### src/rtl/line_burst_seq.sv
// Line-to-word burst sequencer: expands one cache-line read or write into
// WORDS consecutive 32-bit memory transfers, one handshake per word.
module line_burst_seq #(
  parameter int WORDS  = 8,
  parameter int ADDR_W = 32
) (
  input  logic                  clk,
  input  logic                  rst,
  input  logic                  line_read,
  input  logic                  line_write,
  input  logic [ADDR_W-1:0]     line_addr,
  input  logic [32*WORDS-1:0]   line_wdata,
  output logic [32*WORDS-1:0]   line_rdata,
  output logic                  line_resp,
  output logic                  mem_read,
  output logic                  mem_write,
  output logic [ADDR_W-1:0]     mem_address,
  output logic [31:0]           mem_wdata,
  output logic [3:0]            mem_byte_enable,
  input  logic                  mem_resp,
  input  logic [31:0]           mem_rdata
);

  // state | meaning
  // IDLE  | waiting for a line request; only state that samples line_* inputs
  // RD    | issuing word reads, filling line_rdata word by word
  // WR    | issuing word writes from the latched line
  // DONE  | one-cycle line_resp pulse, then back to IDLE

  localparam int CNT_W = (WORDS > 1) ? $clog2(WORDS) : 1;
  localparam logic [CNT_W-1:0] LAST = CNT_W'(WORDS - 1);

  typedef enum logic [1:0] {IDLE, RD, WR, DONE} state_t;

  state_t                state_q;
  logic [CNT_W-1:0]      cnt_q;
  logic [ADDR_W-1:0]     base_q;
  logic [32*WORDS-1:0]   wdata_q;
  logic [32*WORDS-1:0]   rdata_q;
  logic                  line_resp_q;
  logic                  mem_read_q;
  logic                  mem_write_q;
  logic [ADDR_W-1:0]     mem_address_q;
  logic [31:0]           mem_wdata_q;
  logic [3:0]            mem_byte_enable_q;

  logic [CNT_W-1:0]      cnt_d;
  logic [ADDR_W-1:0]     base_d;
  logic [ADDR_W-1:0]     addr_d;
  logic [31:0]           wword_d;

  // Lines are 32-byte aligned regardless of WORDS.
  assign base_d  = line_addr & ~ADDR_W'(32'd31);
  assign cnt_d   = cnt_q + CNT_W'(1);
  assign addr_d  = base_q + (ADDR_W'(cnt_d) << 2);
  assign wword_d = wdata_q[cnt_d*32 +: 32];

  always_ff @(posedge clk) begin
    if (rst) begin
      state_q           <= IDLE;
      cnt_q             <= '0;
      base_q            <= '0;
      wdata_q           <= '0;
      rdata_q           <= '0;
      line_resp_q       <= 1'b0;
      mem_read_q        <= 1'b0;
      mem_write_q       <= 1'b0;
      mem_address_q     <= '0;
      mem_wdata_q       <= '0;
      mem_byte_enable_q <= 4'h0;
    end else begin
      case (state_q)
        IDLE: begin
          line_resp_q <= 1'b0;
          if (line_read) begin
            state_q       <= RD;
            base_q        <= base_d;
            cnt_q         <= '0;
            mem_read_q    <= 1'b1;
            mem_address_q <= base_d;
          end else if (line_write) begin
            state_q           <= WR;
            base_q            <= base_d;
            wdata_q           <= line_wdata;
            cnt_q             <= '0;
            mem_write_q       <= 1'b1;
            mem_address_q     <= base_d;
            mem_wdata_q       <= line_wdata[31:0];
            mem_byte_enable_q <= 4'hF;
          end
        end
        RD: begin
          if (mem_resp) begin
            rdata_q[cnt_q*32 +: 32] <= mem_rdata;
            if (cnt_q == LAST) begin
              state_q       <= DONE;
              mem_read_q    <= 1'b0;
              mem_address_q <= '0;
              line_resp_q   <= 1'b1;
            end else begin
              cnt_q         <= cnt_d;
              mem_address_q <= addr_d;
            end
          end
        end
        WR: begin
          if (mem_resp) begin
            if (cnt_q == LAST) begin
              state_q           <= DONE;
              mem_write_q       <= 1'b0;
              mem_address_q     <= '0;
              mem_wdata_q       <= '0;
              mem_byte_enable_q <= 4'h0;
              line_resp_q       <= 1'b1;
            end else begin
              cnt_q         <= cnt_d;
              mem_address_q <= addr_d;
              mem_wdata_q   <= wword_d;
            end
          end
        end
        DONE: begin
          state_q     <= IDLE;
          cnt_q       <= '0;
          line_resp_q <= 1'b0;
        end
        default: state_q <= IDLE;
      endcase
    end
  end

  assign line_rdata      = rdata_q;
  assign line_resp       = line_resp_q;
  assign mem_read        = mem_read_q;
  assign mem_write       = mem_write_q;
  assign mem_address     = mem_address_q;
  assign mem_wdata       = mem_wdata_q;
  assign mem_byte_enable = mem_byte_enable_q;

endmodule

### config.mk
export PLATFORM = ihp-sg13g2
export DESIGN_NAME = line_burst_seq
export DESIGN_NICKNAME = d
export VERILOG_FILES = /design/src/rtl/line_burst_seq.sv
export SDC_FILE = /design/constraint.sdc
export NUM_CORES = 1
export LEC_CHECK = 0
export ABC_AREA = 1
export BUFFER_PORTS_ARGS = -buffer_cell sg13g2_buf_2
export CAP_MARGIN = 15
export CORE_MARGIN = 30
export CORE_UTILIZATION = 56
export DETAILED_ROUTE_END_ITERATION = 8
export PLACE_DENSITY_LB_ADDON = 0.1
export SYNTH_ARGS = -nofsm -noshare
export SYNTH_HDL_FRONTEND = slang
export SYNTH_SLANG_ARGS = --single-unit
### constraint.sdc
create_clock -name clk -period 1.18 [get_ports clk]
set_input_delay 0.118 -clock clk [delete_from_list [all_inputs] [get_ports clk]]
set_output_delay 0.118 -clock clk [all_outputs]
set_load 0.01 [all_outputs]
# Yosys cells after proc, flatten, opt, wreduce, memory -nomap -nowiden
# Index checks and enable logic that the tools add are counted.
[totals]
regBits = 620
input_bits = 325
out_inout_bits = 327
[classes]
add_sub_neg = 3
eq_ne = 15
shift = 3
muxes = 36
n_bitwise = 1
n_reduce_logical = 17
[op_table]
columns = ["cell", "count"]
rows = [
  ["256-bit bitwise mux", 1],
  ["32-bit 2-to-1 mux", 8],
  ["32-bit by 34-bit variable shift with 256-bit output (first input constant)", 1],
  ["256-bit by 9-bit indexed part select with 32-bit output", 1],
  ["32-bit by 34-bit indexed part select with 256-bit output", 1],
  ["32-bit case mux with 2 select lines", 2],
  ["8-bit negation with 34-bit output", 1],
  ["32-bit by 5-bit adder with 32-bit output", 1],
  ["4-bit 2-to-1 mux", 4],
  ["2-bit != test (second input constant)", 8],
  ["3-bit 2-to-1 mux", 4],
  ["3-bit AND reduction", 4],
  ["3-bit case mux with 3 select lines", 1],
  ["2-bit 2-to-1 mux", 4],
  ["4-bit case mux with 2 select lines", 1],
  ["4-bit AND reduction", 2],
  ["2-bit nonzero test", 4],
  ["1-bit 2-to-1 mux", 7],
  ["1-bit case mux with 2 select lines", 3],
  ["2-bit case mux with 3 select lines", 1],
  ["2-bit AND reduction", 3],
  ["5-bit AND reduction", 1],
  ["2-bit equality test (second input constant)", 2],
  ["2-bit by 1-bit != test with 1-bit output (second input constant)", 2],
  ["7 further kinds", 8],
]

# Longest topological paths before layout
# Gate-level depths: netlist (run 1).
[logic_depth]
ltp_word = 5
depth_mapped = 12

# Least setup slack after synthesis (run 1)
# No wires, ideal clock.
[synth_path]
path_type = "register to register"
startpoint = "reg cnt_q[0]"
endpoint = "reg rdata_q[164] (netlist: line_rdata[164])"
setup_ps = 123
t_arrival_ps = 917
slack_ps = 140
path_stages_with_launch = 11
n_path_buf = 4
period_less_slack_ps = 1040
path_cell_list = "dfrbpq_1 buf_8 inv_4 nor2_1 buf_8 inv_2 nor3_2 buf_8 buf_16 o21ai_1 a21oi_1"
[synth_between]
elab_chain_len = 3
elab_cells_between_ends = 4
classes_between = "add/sub: 1; shift: 2; mux: 1"
[synth_rtl]
columns = ["element", "line", "source"]
rows = [
  ["start: declaration", "36", "logic [CNT_W-1:0] cnt_q;"],
  ["start signal: assignment", "101", "cnt_q <= cnt_d;"],
  ["start signal: assignment", "116", "cnt_q <= cnt_d;"],
  ["8-bit negation with 34-bit output *", "94", "rdata_q[cnt_q*32 +: 32] <= mem_rdata;"],
  ["32-bit by 34-bit indexed part select with 256-bit output / 32-bit by 34-bit variable shift with 256-bit output (equally long branches)", "94", ""],
  ["256-bit bitwise mux *", "94", ""],
  ["end signal: indexed assignment", "94", ""],
  ["end: declaration", "39", "logic [32*WORDS-1:0] rdata_q;"],
]
# Every way passes the cells marked *; elsewhere a longest branch is shown, timed or not.
# A chain may end at the register's enable or synchronous reset.

# Final worst setup path (run 1)
[layout_path]
startpoint = "reg state_q[1]"
endpoint = "reg mem_byte_enable_q[2] (netlist: mem_byte_enable[2])"
[layout_between]
elab_chain_len = 3
elab_cells_between_ends = 9
classes_between = "eq/ne: 5; mux: 1; reduce/logical: 3"
[layout_rtl]
columns = ["element", "line", "source"]
rows = [
  ["start: declaration", "35", "state_t state_q;"],
  ["start signal: assignment", "60", "state_q <= IDLE;"],
  ["start signal: assignment", "76", "state_q <= RD;"],
  ["start signal: assignment", "82", "state_q <= WR;"],
  ["2-bit equality test / 2-bit zero test (equally long branches)", "72", "case (state_q)"],
  ["2-bit != test (no line) / 2-bit nonzero test (equally long branches)", "--", ""],
  ["5-bit AND reduction (no line)", "--", ""],
  ["end signal: assignment", "70", "mem_byte_enable_q <= 4'h0;"],
  ["end signal: assignment", "89", "mem_byte_enable_q <= 4'hF;"],
  ["end signal: assignment", "113", "mem_byte_enable_q <= 4'h0;"],
  ["end: declaration", "45", "logic [3:0] mem_byte_enable_q;"],
]
# Parallel ways exist; a longest one is shown, timed or not.

==> reports/metrics.yaml, run 1 <==
setup_path:
  path_class: "reg2reg"
  cp_max_fo: 8
  rr_startpoint: "state_q[1]"
  path_buf_inv: 3
  rr_worst_depth: 9
  critPathArrivalTime_ns: 1.52
  required_ns: 1.38
  critPathLaunchType: "flop"
  critPathMostFrequentCell: "nand2_1"
  cp_top_family: "buffers and inverters"
  reg2reg_to: "mem_byte_enable[2]"
  cp_slowest_cell: "dfrbpq_2"
  path_cells: "nor2_2, buf_2, nand2_1, nand2_1, nand2_2, buf_8, buf_1, o21ai_1, a21oi_1"
  end_kind: "flop"
  max_stage_delay_ns: 0.20
  reg2reg_slack_ns: -0.14
finish:
  regArea_um2: 29800
  fin_util_pct: 83.9
  multi_input_area_um2: 17400
  final_common_cell: "buf_2"
  area_delta_synth_final_pct: 48.3
  nFillCells: 3205
  final_cell_mix: "763 x buf_2, 609 x tiehi, 605 x dfrbpq_1, 598 x a21oi_1, 545 x o21ai_1"
  n_antenna_cell: 0
  fin_nets: 5582
  drive_gt1_share_pct: 24.8
clock_tree:
  clock_path_buffers: 3
  clk_pin_slew_ns: 0.03
  cts_inserted_buffers: 94
  cts_tree: "built"
  ctsRootBufferMaster: "buf_16"
  clock_latency_ns: 0.35
  htree_num_levels: 4
  clock_sinks: 609
power_and_ir_drop:
  p_total_mw: 67.5
  power_density_nw_per_um2: 853
  ir_drop_mv: 28.0
  leakagePower_nw: 1740
placement:
  io_buffers: 644
  finalWeightedCongestion: 0.637
  dp_hpwl_mm: 121
route:
  route.metal3.wl_mm: 72.5
  first_pass_iters: 5
  drt_iter0_drc: 2601
  route.metal4.wl_mm: 13.8
  via_per_inst: 5.82
  vias: 30600
  wirelength_mm: 172
  drc_errors: 0
  ant_nets: 0
  wl_metal2_mm: 85.9
  top_layer: "Metal5"
  wl_per_cell_um: 32.8
timing:
  fanout_violations: 1
  max_slew_margin_pct: 89.3
  setup_violations: 53
  skew_ns: 0.0113
  max_freq_ghz: 0.757
  fin_crit_ns: 1.32
  worst_slew_pin_slew_ns: 0.269
  rsz0062_at_grt: "yes"
  period_share_pct: 112
  hold_violations: 0
  setup_ws_ns: -0.141
  slew_violations: 0
global_routing:
  grt_pass1_wl_mm: 231
  antenna_found_initial: 0
  track_usage_pct: 15.0
  grt_pass1_vias: 28700
  gr-total-overflow: 0
  grt_max_degree: 17
floorplan:
  start_util_pct: 56.6
  core_um2: 94400
  dieArea_um2: 136000
  taps: 0
  chipHeight_um: 369
  fp.dieW_um: 369
  rows: 81
  io-pin-count: 652
synth:
  avgSynthCellArea_um2: 16.0
  netlist_instances: 3334
  seq_area_frac_synth_pct: 55.9
  synth_cell_types: 25
  yosys_warnings: 1
  synth_area_um2: 53400
  synth_seq_cells: 609
flow_run:
  maxCapViolCount: 0
worst_hold_path:
  min_to: "wdata_q[75]"
  hp-class: "in2reg"
  hp-start: "line_wdata[75]"
  whs_path_depth: 3
outcome:
  violations: "max-fanout violations, negative setup slack"
  status: "finished, violations left"
## registers in the layout (all words and copies together) (netlist names), 2 cells and up
name         cells
mem_address     30
state_q          2
wdata_q        256
base_q          27
mem_wdata       32
cnt_q            3
line_rdata     256
## worst min-delay path, stage by stage
cell     delay (ns)
buf_2          0.06
o21ai_1        0.08
a21oi_1        0.05
## synth_stat cells, drive strengths merged
| cell type | n | share of area, % |
|---|---|---|
| a22oi | 28 | 0.57 |
| tielo | 1 | 0.014 |
| buf | 308 | 7.7 |
| nand3 | 116 | 2.0 |
| xor2 | 1 | 0.027 |
| a21oi | 614 | 10 |
| inv | 464 | 4.8 |
| nor2b | 57 | 0.97 |
| nor2 | 201 | 2.8 |
| xnor2 | 1 | 0.027 |
| nor3 | 32 | 0.64 |
| tiehi | 1 | 0.014 |
| dfrbpq | 609 | 56 |
| o21ai | 545 | 9.3 |
| nand2 | 356 | 4.9 |
## worst max-delay path by stage
stage	slack [ns]	endpoint	startpoint	cells past startpoint
2_1_floorplan	0.14	line_rdata[164]	cnt_q[0]	10
3_3_place_gp	-0.13	mem_wdata[22]	cnt_q[0]	10
3_5_place_dp	-0.16	line_rdata[0]	cnt_q[0]	8
4_1_cts	-0.01	wdata_q[208]	state_q[0]	8
5_1_grt	-0.19	mem_byte_enable[2]	state_q[1]	10
6_report	-0.14	mem_byte_enable[2]	state_q[1]	9
## cell families after synthesis
kind of cell           after synthesis  share of synthesized area, %
AO/OA/AOI/OAI                     1187                          20.3
flip-flops                         609                          55.9
other                                2                        0.0272
buffers and inverters              772                          12.5
AND/OR/NAND/NOR                    762                          11.2
XOR/XNOR                             2                        0.0544
## cell type report
type / instances / share of cell area (%)
Multi-Input combinational cell: 1951 / 22.0
Tie cell: 611 / 5.60
Timing Repair Buffer: 1526 / 25.7
Clock inverter: 1 / 0.00688
Inverter: 464 / 3.31
Sequential cell: 609 / 37.7
Clock buffer: 98 / 5.62
## power by group
| part | total (mW) | internal [mW] | switching (mW) |
|---|---|---|---|
| clock network | 18.5 | 12.1 | 6.41 |
| registers | 33.3 | 32.0 | 1.31 |
| logic | 15.7 | 7.61 | 8.08 |
| total | 67.5 | 51.7 | 15.8 |
## metrics by stage
step                area [µm²]  std cells  worst slack, ns  TNS (ns)  hold slack, ns
detailed placement       65700       4820           -0.159    -10.83           0.276
CTS                      75100       5206          -0.0109   -0.0121        0.000439
floorplan                57800       3943            0.140         0           0.232
global route             79100       5260           -0.187    -10.88        -0.00846
global placement         65600       4812           -0.134     -3.05           0.273
finish                   79100       5260           -0.141     -1.21          0.0349
## per-layer routing
metal / global-route usage [%] / vias up
Metal5: 0 / -
Metal1: - / 14600
Metal4: 0.997 / 36
Metal3: 23.5 / 1660
Metal2: 36.8 / 14300
## what timing repair did
item	CTS	global route
endpoints found under the setup margin	248	324
endpoints found under the hold margin	349	10
hold buffers	278	6
setup buffers	9	58
resized for setup	73	431
pin swaps	16	105
Note: power is estimated with default switching activity, not from simulation.
==> run 2, diff against run 1 <==
--- a/config.mk
+++ b/config.mk
@@ -11,7 +11,7 @@
 export CORE_MARGIN = 30
 export CORE_UTILIZATION = 56
 export DETAILED_ROUTE_END_ITERATION = 8
-export PLACE_DENSITY_LB_ADDON = 0.1
+export PLACE_DENSITY = 0.83
 export SYNTH_ARGS = -nofsm -noshare
 export SYNTH_HDL_FRONTEND = slang
 export SYNTH_SLANG_ARGS = --single-unit
==> run 2 against run 1 <==
The flow still finishes with violations (max-fanout violations, negative setup slack); critical path depth is the same; design area grew 0.17%; sequential share of layout area shrank 0.065 points; flip-flop and latch count is the same; power grew 3.5%; clock skew grew 0.0062 ns; die area is the same; non-clock buffer count grew 21; worst hold slack gained 0.0085 ns; sequential power is essentially flat; cell count grew 0.40%; combinational power grew 10%; largest power group unchanged; highest routed layer unchanged.
==> reports/metrics.yaml, run 2 (synthesis gave the netlist of run 1 again) <==
finish:
  final_common_cell: "buf_2"  # unchanged
  fin_util_pct: 84.0  # was 83.9%
  drive_gt1_share_pct: 24.8  # about the same
  n_antenna_cell: 0  # unchanged
  fin_nets: 5603  # was 5582
  final_cell_mix: "731 x buf_2, 609 x tiehi, 605 x dfrbpq_1, 583 x a21oi_1, 545 x o21ai_1"  # was 763 x buf_2, 609 x tiehi, 605 x dfrbpq_1, 598 x a21oi_1, 545 x o21ai_1
  nFillCells: 2618  # was 3205
  area_delta_synth_final_pct: 48.5  # was 48.3%
timing:
  fin_crit_ns: 1.52  # was 1.32 ns
  rsz0062_at_grt: "yes"  # unchanged
  hold-worst-slack_ns: 0.0434  # was 0.0349 ns
  setup_ws_ns: -0.342  # was -0.141 ns
  worst_slew_pin_slew_ns: 0.255  # was 0.269 ns
  max_freq_ghz: 0.657  # was 0.757 GHz
  max_slew_margin_pct: 89.8  # was 89.3%
  fanout_violations: 1  # unchanged
  skew_ns: 0.0175  # was 0.0113 ns
  slew_violations: 0  # unchanged
  setup_violations: 413  # was 53
  period_share_pct: 129  # was 112%
  hold_violations: 0  # unchanged
clock_tree:
  cts_tree: "built"  # unchanged
  clock_sinks: 609  # unchanged
  cts_inserted_buffers: 94  # unchanged
  clock_latency_ns: 0.35  # about the same
  clk_pin_slew_ns: 0.03  # about the same
  ctsRootBufferMaster: "buf_16"  # unchanged
  clock_path_buffers: 3  # unchanged
  htree_num_levels: 4  # unchanged
floorplan:
  taps: 0  # unchanged
  start_util_pct: 56.6  # unchanged
  fp.dieW_um: 369  # unchanged
  rows: 81  # unchanged
  core_um2: 94400  # unchanged
  chipHeight_um: 369  # unchanged
  dieArea_um2: 136000  # unchanged
  io-pin-count: 652  # unchanged
placement:
  io_buffers: 644  # unchanged
  finalWeightedCongestion: 0.655  # was 0.637
  dp_hpwl_mm: 124  # was 121 mm
route:
  first_pass_iters: 5  # unchanged
  ant_nets: 0  # unchanged
  wl_metal2_mm: 96.0  # was 85.9 mm
  route.metal4.wl_mm: 37.3  # was 13.8 mm
  via_per_inst: 6.78  # was 5.82
  vias: 35800  # was 30600
  top_layer: "Metal5"  # unchanged
  wirelength_mm: 216  # was 172 mm
  wl_per_cell_um: 40.8  # was 32.8 µm
  drc_errors: 0  # unchanged
  drt_iter0_drc: 4503  # was 2601
  route.metal3.wl_mm: 79.6  # was 72.5 mm
outcome:
  violations: "max-fanout violations, negative setup slack"  # unchanged
  status: "finished, violations left"  # unchanged
worst_hold_path:
  hp-class: "in2reg"  # unchanged
  hp-start: "line_wdata[80]"  # was line_wdata[75]
flow_run:
  maxCapViolCount: 0  # unchanged
setup_path:
  path_class: "reg2reg"  # unchanged
  critPathLaunchType: "flop"  # unchanged
  cp_max_fo: 8  # unchanged
  critPathArrivalTime_ns: 1.71  # was 1.52 ns
  rr_startpoint: "cnt_q[1]"  # was state_q[1]
  startpoint: "cnt_q[1]"  # was state_q[1]
  required_ns: 1.37  # was 1.38 ns
  end_kind: "flop"  # unchanged
global_routing:
  track_usage_pct: 16.9  # was 15.0%
  grt_pass1_wl_mm: 258  # was 231 mm
  grt_pass1_vias: 30500  # was 28700
  grt_max_degree: 17  # unchanged
  gr-total-overflow: 0  # unchanged
  antenna_found_initial: 0  # unchanged
power_and_ir_drop:
  leakagePower_nw: 1850  # was 1740 nW
  power_density_nw_per_um2: 881  # was 853 nW/µm²
  ir_drop_mv: 34.6  # was 28.0 mV
run 2: changes by cell type in the layout (fill, tap and decap cells not counted), sizes merged:
cell | before | now
buf | 1340 | 1355
dlygate4sd3 | 284 | 290
run 2: report_power, final:
group          total [mW]  switching [mW]  internal, mW
clock                19.0            6.95          12.1
combinational        17.3            9.35          7.93
sequential           33.5            1.52          32.0
total                69.8            17.8          52.0
run 2: layout make-up:
class	count	area (µm²)	share of cell area (%)
clock buffer	98	4450	5.61
clock inverter	1	5.44	0.00687
inverter	464	2610	3.29
multi-input combinational	1951	17600	22.1
sequential	609	29800	37.6
tie	611	4430	5.59
timing repair buffer	1547	20400	25.7
run 2: layer usage:
metal | GRT usage [%] | vias up
Metal1 | - | 14600
Metal4 | 2.90 | 250
Metal2 | 42.2 | 16900
Metal5 | 0.223 | -
Metal3 | 24.2 | 4082
run 2: critical path: stages (launching register included):
cell and delay (ns):
dfrbpq_2 0.24, nor2_2 0.16, buf_8 0.16, buf_8 0.10, nand2_1 0.11, nand2_1 0.09, nor2_1 0.06, nand2_1 0.13
nand3_1 0.19, a21oi_1 0.13
run 2: repair_timing:
action / CTS / global route
pin swaps: 30 / 126
setup buffers: 19 / 66
hold buffers: 269 / 21
hold endpoints to repair: 330 / 70
setup endpoints to repair: 463 / 233
resized for setup: 112 / 403
run 2: path summary, 6_finish.rpt:
path / endpoint / slack (ns) / cells past startpoint
max: mem_wdata[6] / -0.34 / 9
min: wdata_q[80] / 0.04 / 3
max reg2reg: mem_wdata[6] / -0.34 / 9
min reg2reg: line_rdata[124] / 0.28 / 2
run 2: through the flow:
stage	setup slack (ns)	area [µm²]	power [mW]	std cells	TNS [ns]
finish	-0.342	79300	69.8	5281	-22.91
detailed placement	-0.161	65700	44.8	4816	-26.11
global route	-0.333	79300	71.1	5281	-39.44
floorplan	0.140	57800	40.1	3943	0
global placement	-0.0957	65700	44.4	4812	-7.76
CTS	-0.0379	75500	64.3	5203	-0.747
==> run 3, diff against run 2 <==
--- a/config.mk
+++ b/config.mk
@@ -11,7 +11,7 @@
 export CORE_MARGIN = 30
 export CORE_UTILIZATION = 56
 export DETAILED_ROUTE_END_ITERATION = 8
-export PLACE_DENSITY = 0.83
+export PLACE_DENSITY = 0.87
 export SYNTH_ARGS = -nofsm -noshare
 export SYNTH_HDL_FRONTEND = slang
 export SYNTH_SLANG_ARGS = --single-unit
==> run 3 against run 2 <==
The run still ends with max-fanout violations, negative setup slack unresolved; clock-buffer cell count did not move; via count rose by 8.6%; combinational power is 13% higher; die area did not move; non-clock buffer count rose by 78; maximum frequency is 3.9% lower; sequential power is essentially flat; sequential share of layout area shrank 1.5 points; critical path type unchanged; critical endpoint is now mem_wdata[27].
==> reports/metrics.yaml, run 3 (synthesis gave the netlist of run 1 again) <==
clock_tree:
  clock_latency_ns: 0.36  # was 0.35 ns
  clock_sinks: 609  # unchanged
  htree_num_levels: 4  # unchanged
  clock_path_buffers: 3  # unchanged
  cts_tree: "built"  # unchanged
  cts_inserted_buffers: 94  # unchanged
  ctsRootBufferMaster: "buf_16"  # unchanged
  clk_pin_slew_ns: 0.03  # about the same
route:
  first_pass_iters: 5  # unchanged
  wirelength_mm: 248  # was 216 mm
  wl_metal2_mm: 102  # was 96.0 mm
  wl_per_cell_um: 46.3  # was 40.8 µm
  via_per_inst: 7.26  # was 6.78
  route.metal4.wl_mm: 57.2  # was 37.3 mm
  drc_errors: 0  # unchanged
  ant_nets: 0  # unchanged
  vias: 38900  # was 35800
  route.metal3.wl_mm: 85.1  # was 79.6 mm
  drt_iter0_drc: 6282  # was 4503
setup_path:
  reg2reg_to: "mem_wdata[27]"  # was mem_wdata[6]
  critPathLaunchType: "flop"  # unchanged
  rr_startpoint: "cnt_q[1]"  # unchanged
  path_class: "reg2reg"  # unchanged
  end_kind: "flop"  # unchanged
  rr_worst_depth: 10  # was 9
  required_ns: 1.37  # about the same
  reg2reg_slack_ns: -0.40  # was -0.34 ns
  cp_max_fo: 7  # was 8
  critPathArrivalTime_ns: 1.77  # was 1.71 ns
global_routing:
  grt_pass1_vias: 31700  # was 30500
  grt_pass1_wl_mm: 283  # was 258 mm
  antenna_found_initial: 1  # was 0
  grt_max_degree: 17  # unchanged
  track_usage_pct: 18.7  # was 16.9%
  gr-total-overflow: 0  # unchanged
worst_hold_path:
  whs_path_depth: 3  # unchanged
  hp-start: "line_wdata[66]"  # was line_wdata[80]
  min_to: "wdata_q[66]"  # was wdata_q[80]
  hp-class: "in2reg"  # unchanged
floorplan:
  core_um2: 94400  # unchanged
  fp.dieW_um: 369  # unchanged
  start_util_pct: 56.6  # unchanged
  taps: 0  # unchanged
  dieArea_um2: 136000  # unchanged
  chipHeight_um: 369  # unchanged
  io-pin-count: 652  # unchanged
  rows: 81  # unchanged
finish:
  final_cell_mix: "742 x buf_2, 609 x tiehi, 604 x dfrbpq_1, 545 x o21ai_1, 524 x a21oi_1"  # was 731 x buf_2, 609 x tiehi, 605 x dfrbpq_1, 583 x a21oi_1, 545 x o21ai_1
  nFillCells: 2162  # was 2618
  n_antenna_cell: 0  # unchanged
  final_common_cell: "buf_2"  # unchanged
  drive_gt1_share_pct: 27.4  # was 24.8%
  fin_nets: 5681  # was 5603
  instances_no_fill: 5359  # was 5281
  area_delta_synth_final_pct: 54.7  # was 48.5%
placement:
  pre_cts_ws_ns: -0.382  # was -0.161 ns
  finalWeightedCongestion: 0.658  # was 0.655
  placed_cells: 4803  # was 4816
  io_buffers: 644  # unchanged
  dp_hpwl_mm: 126  # was 124 mm
timing:
  slew_violations: 0  # unchanged
  setup_violations: 517  # was 413
  setup_tns_ns: -38.24  # was -22.91 ns
  max_slew_margin_pct: 88.9  # was 89.8%
  fanout_violations: 1  # unchanged
  rsz0062_at_grt: "yes"  # unchanged
  period_share_pct: 134  # was 129%
  fin_crit_ns: 1.58  # was 1.52 ns
  hold_violations: 0  # unchanged
  worst_slew_pin_slew_ns: 0.278  # was 0.255 ns
  max_freq_ghz: 0.632  # was 0.657 GHz
  skew_ns: 0.0204  # was 0.0175 ns
  setup_ws_ns: -0.403  # was -0.342 ns
flow_run:
  maxCapViolCount: 0  # unchanged
outcome:
  violations: "max-fanout violations, negative setup slack"  # unchanged
  status: "finished, violations left"  # unchanged
power_and_ir_drop:
  power_density_nw_per_um2: 878  # was 881 nW/µm²
  ir_drop_mv: 22.3  # was 34.6 mV
  leakagePower_nw: 1770  # was 1850 nW
-- run 3: cell types whose count changed in the layout (fill, tap and decap cells not counted), sizes merged --
cell | before | now
dlygate4sd3 | 290 | 291
buf | 1355 | 1432
-- run 3: stage by stage --
step                      hold WS, ns  total power [mW]  utilization (%)  area (µm²)
final                          0.0537              72.5             87.5       82600
after global routing          0.00426              73.4             87.5       82600
after CTS                    0.000516              64.9             80.7       76100
after detailed placement        0.277              45.0             69.8       65800
after global placement          0.273              44.6             69.8       65800
after floorplan                 0.232              40.1                -       57800
-- run 3: area by class of cell --
class | instances | area (µm²) | area share (%)
repair buffers | 1625 | 23200 | 28.1
clock inverters | 1 | 5.44 | 0.00659
multi-input cells | 1951 | 18100 | 21.9
clock buffers | 98 | 4450 | 5.38
inverters | 464 | 2610 | 3.16
tie cells | 611 | 4430 | 5.37
flip-flops and latches | 609 | 29800 | 36.1
-- run 3: timing repair --
action,CTS,global route
setup endpoints to repair,326,323
setup buffers,38,138
pin swaps,45,175
resized for setup,134,613
hold buffers,278,13
endpoints found under the hold margin,320,51
-- run 3: critical path, cell delays in order (launching register included) --
cell	delay (ns)
dfrbpq_2	0.25
nand2_2	0.11
buf_2	0.11
buf_8	0.10
buf_8	0.09
nor2_1	0.11
nor2_1	0.09
nand2_1	0.07
buf_4	0.12
nand3_1	0.18
a21oi_1	0.19
-- run 3: worst max-delay path by stage --
stage / from / endpoint / slack (ns) / depth (start not counted)
after floorplan: cnt_q[0] / line_rdata[164] / 0.14 / 10
after global placement: cnt_q[0] / line_rdata[70] / -0.09 / 8
after detailed placement: cnt_q[0] / line_rdata[64] / -0.38 / 9
after CTS: state_q[0] / wdata_q[229] / -0.04 / 8
after global routing: cnt_q[1] / mem_wdata[27] / -0.39 / 12
final: cnt_q[1] / mem_wdata[27] / -0.40 / 10
-- run 3: report_power, final --
group / internal (mW) / switching (mW)
clock: 12.1 / 7.31
sequential: 32.0 / 1.63
combinational: 8.93 / 10.5
total: 53.0 / 19.5
-- run 3: per-layer routing --
metal,part of all wire (%),global-route usage (%)
Metal5,1.3,0.265
Metal2,41,46.6
Metal3,34,24.9
Metal4,23,5.75
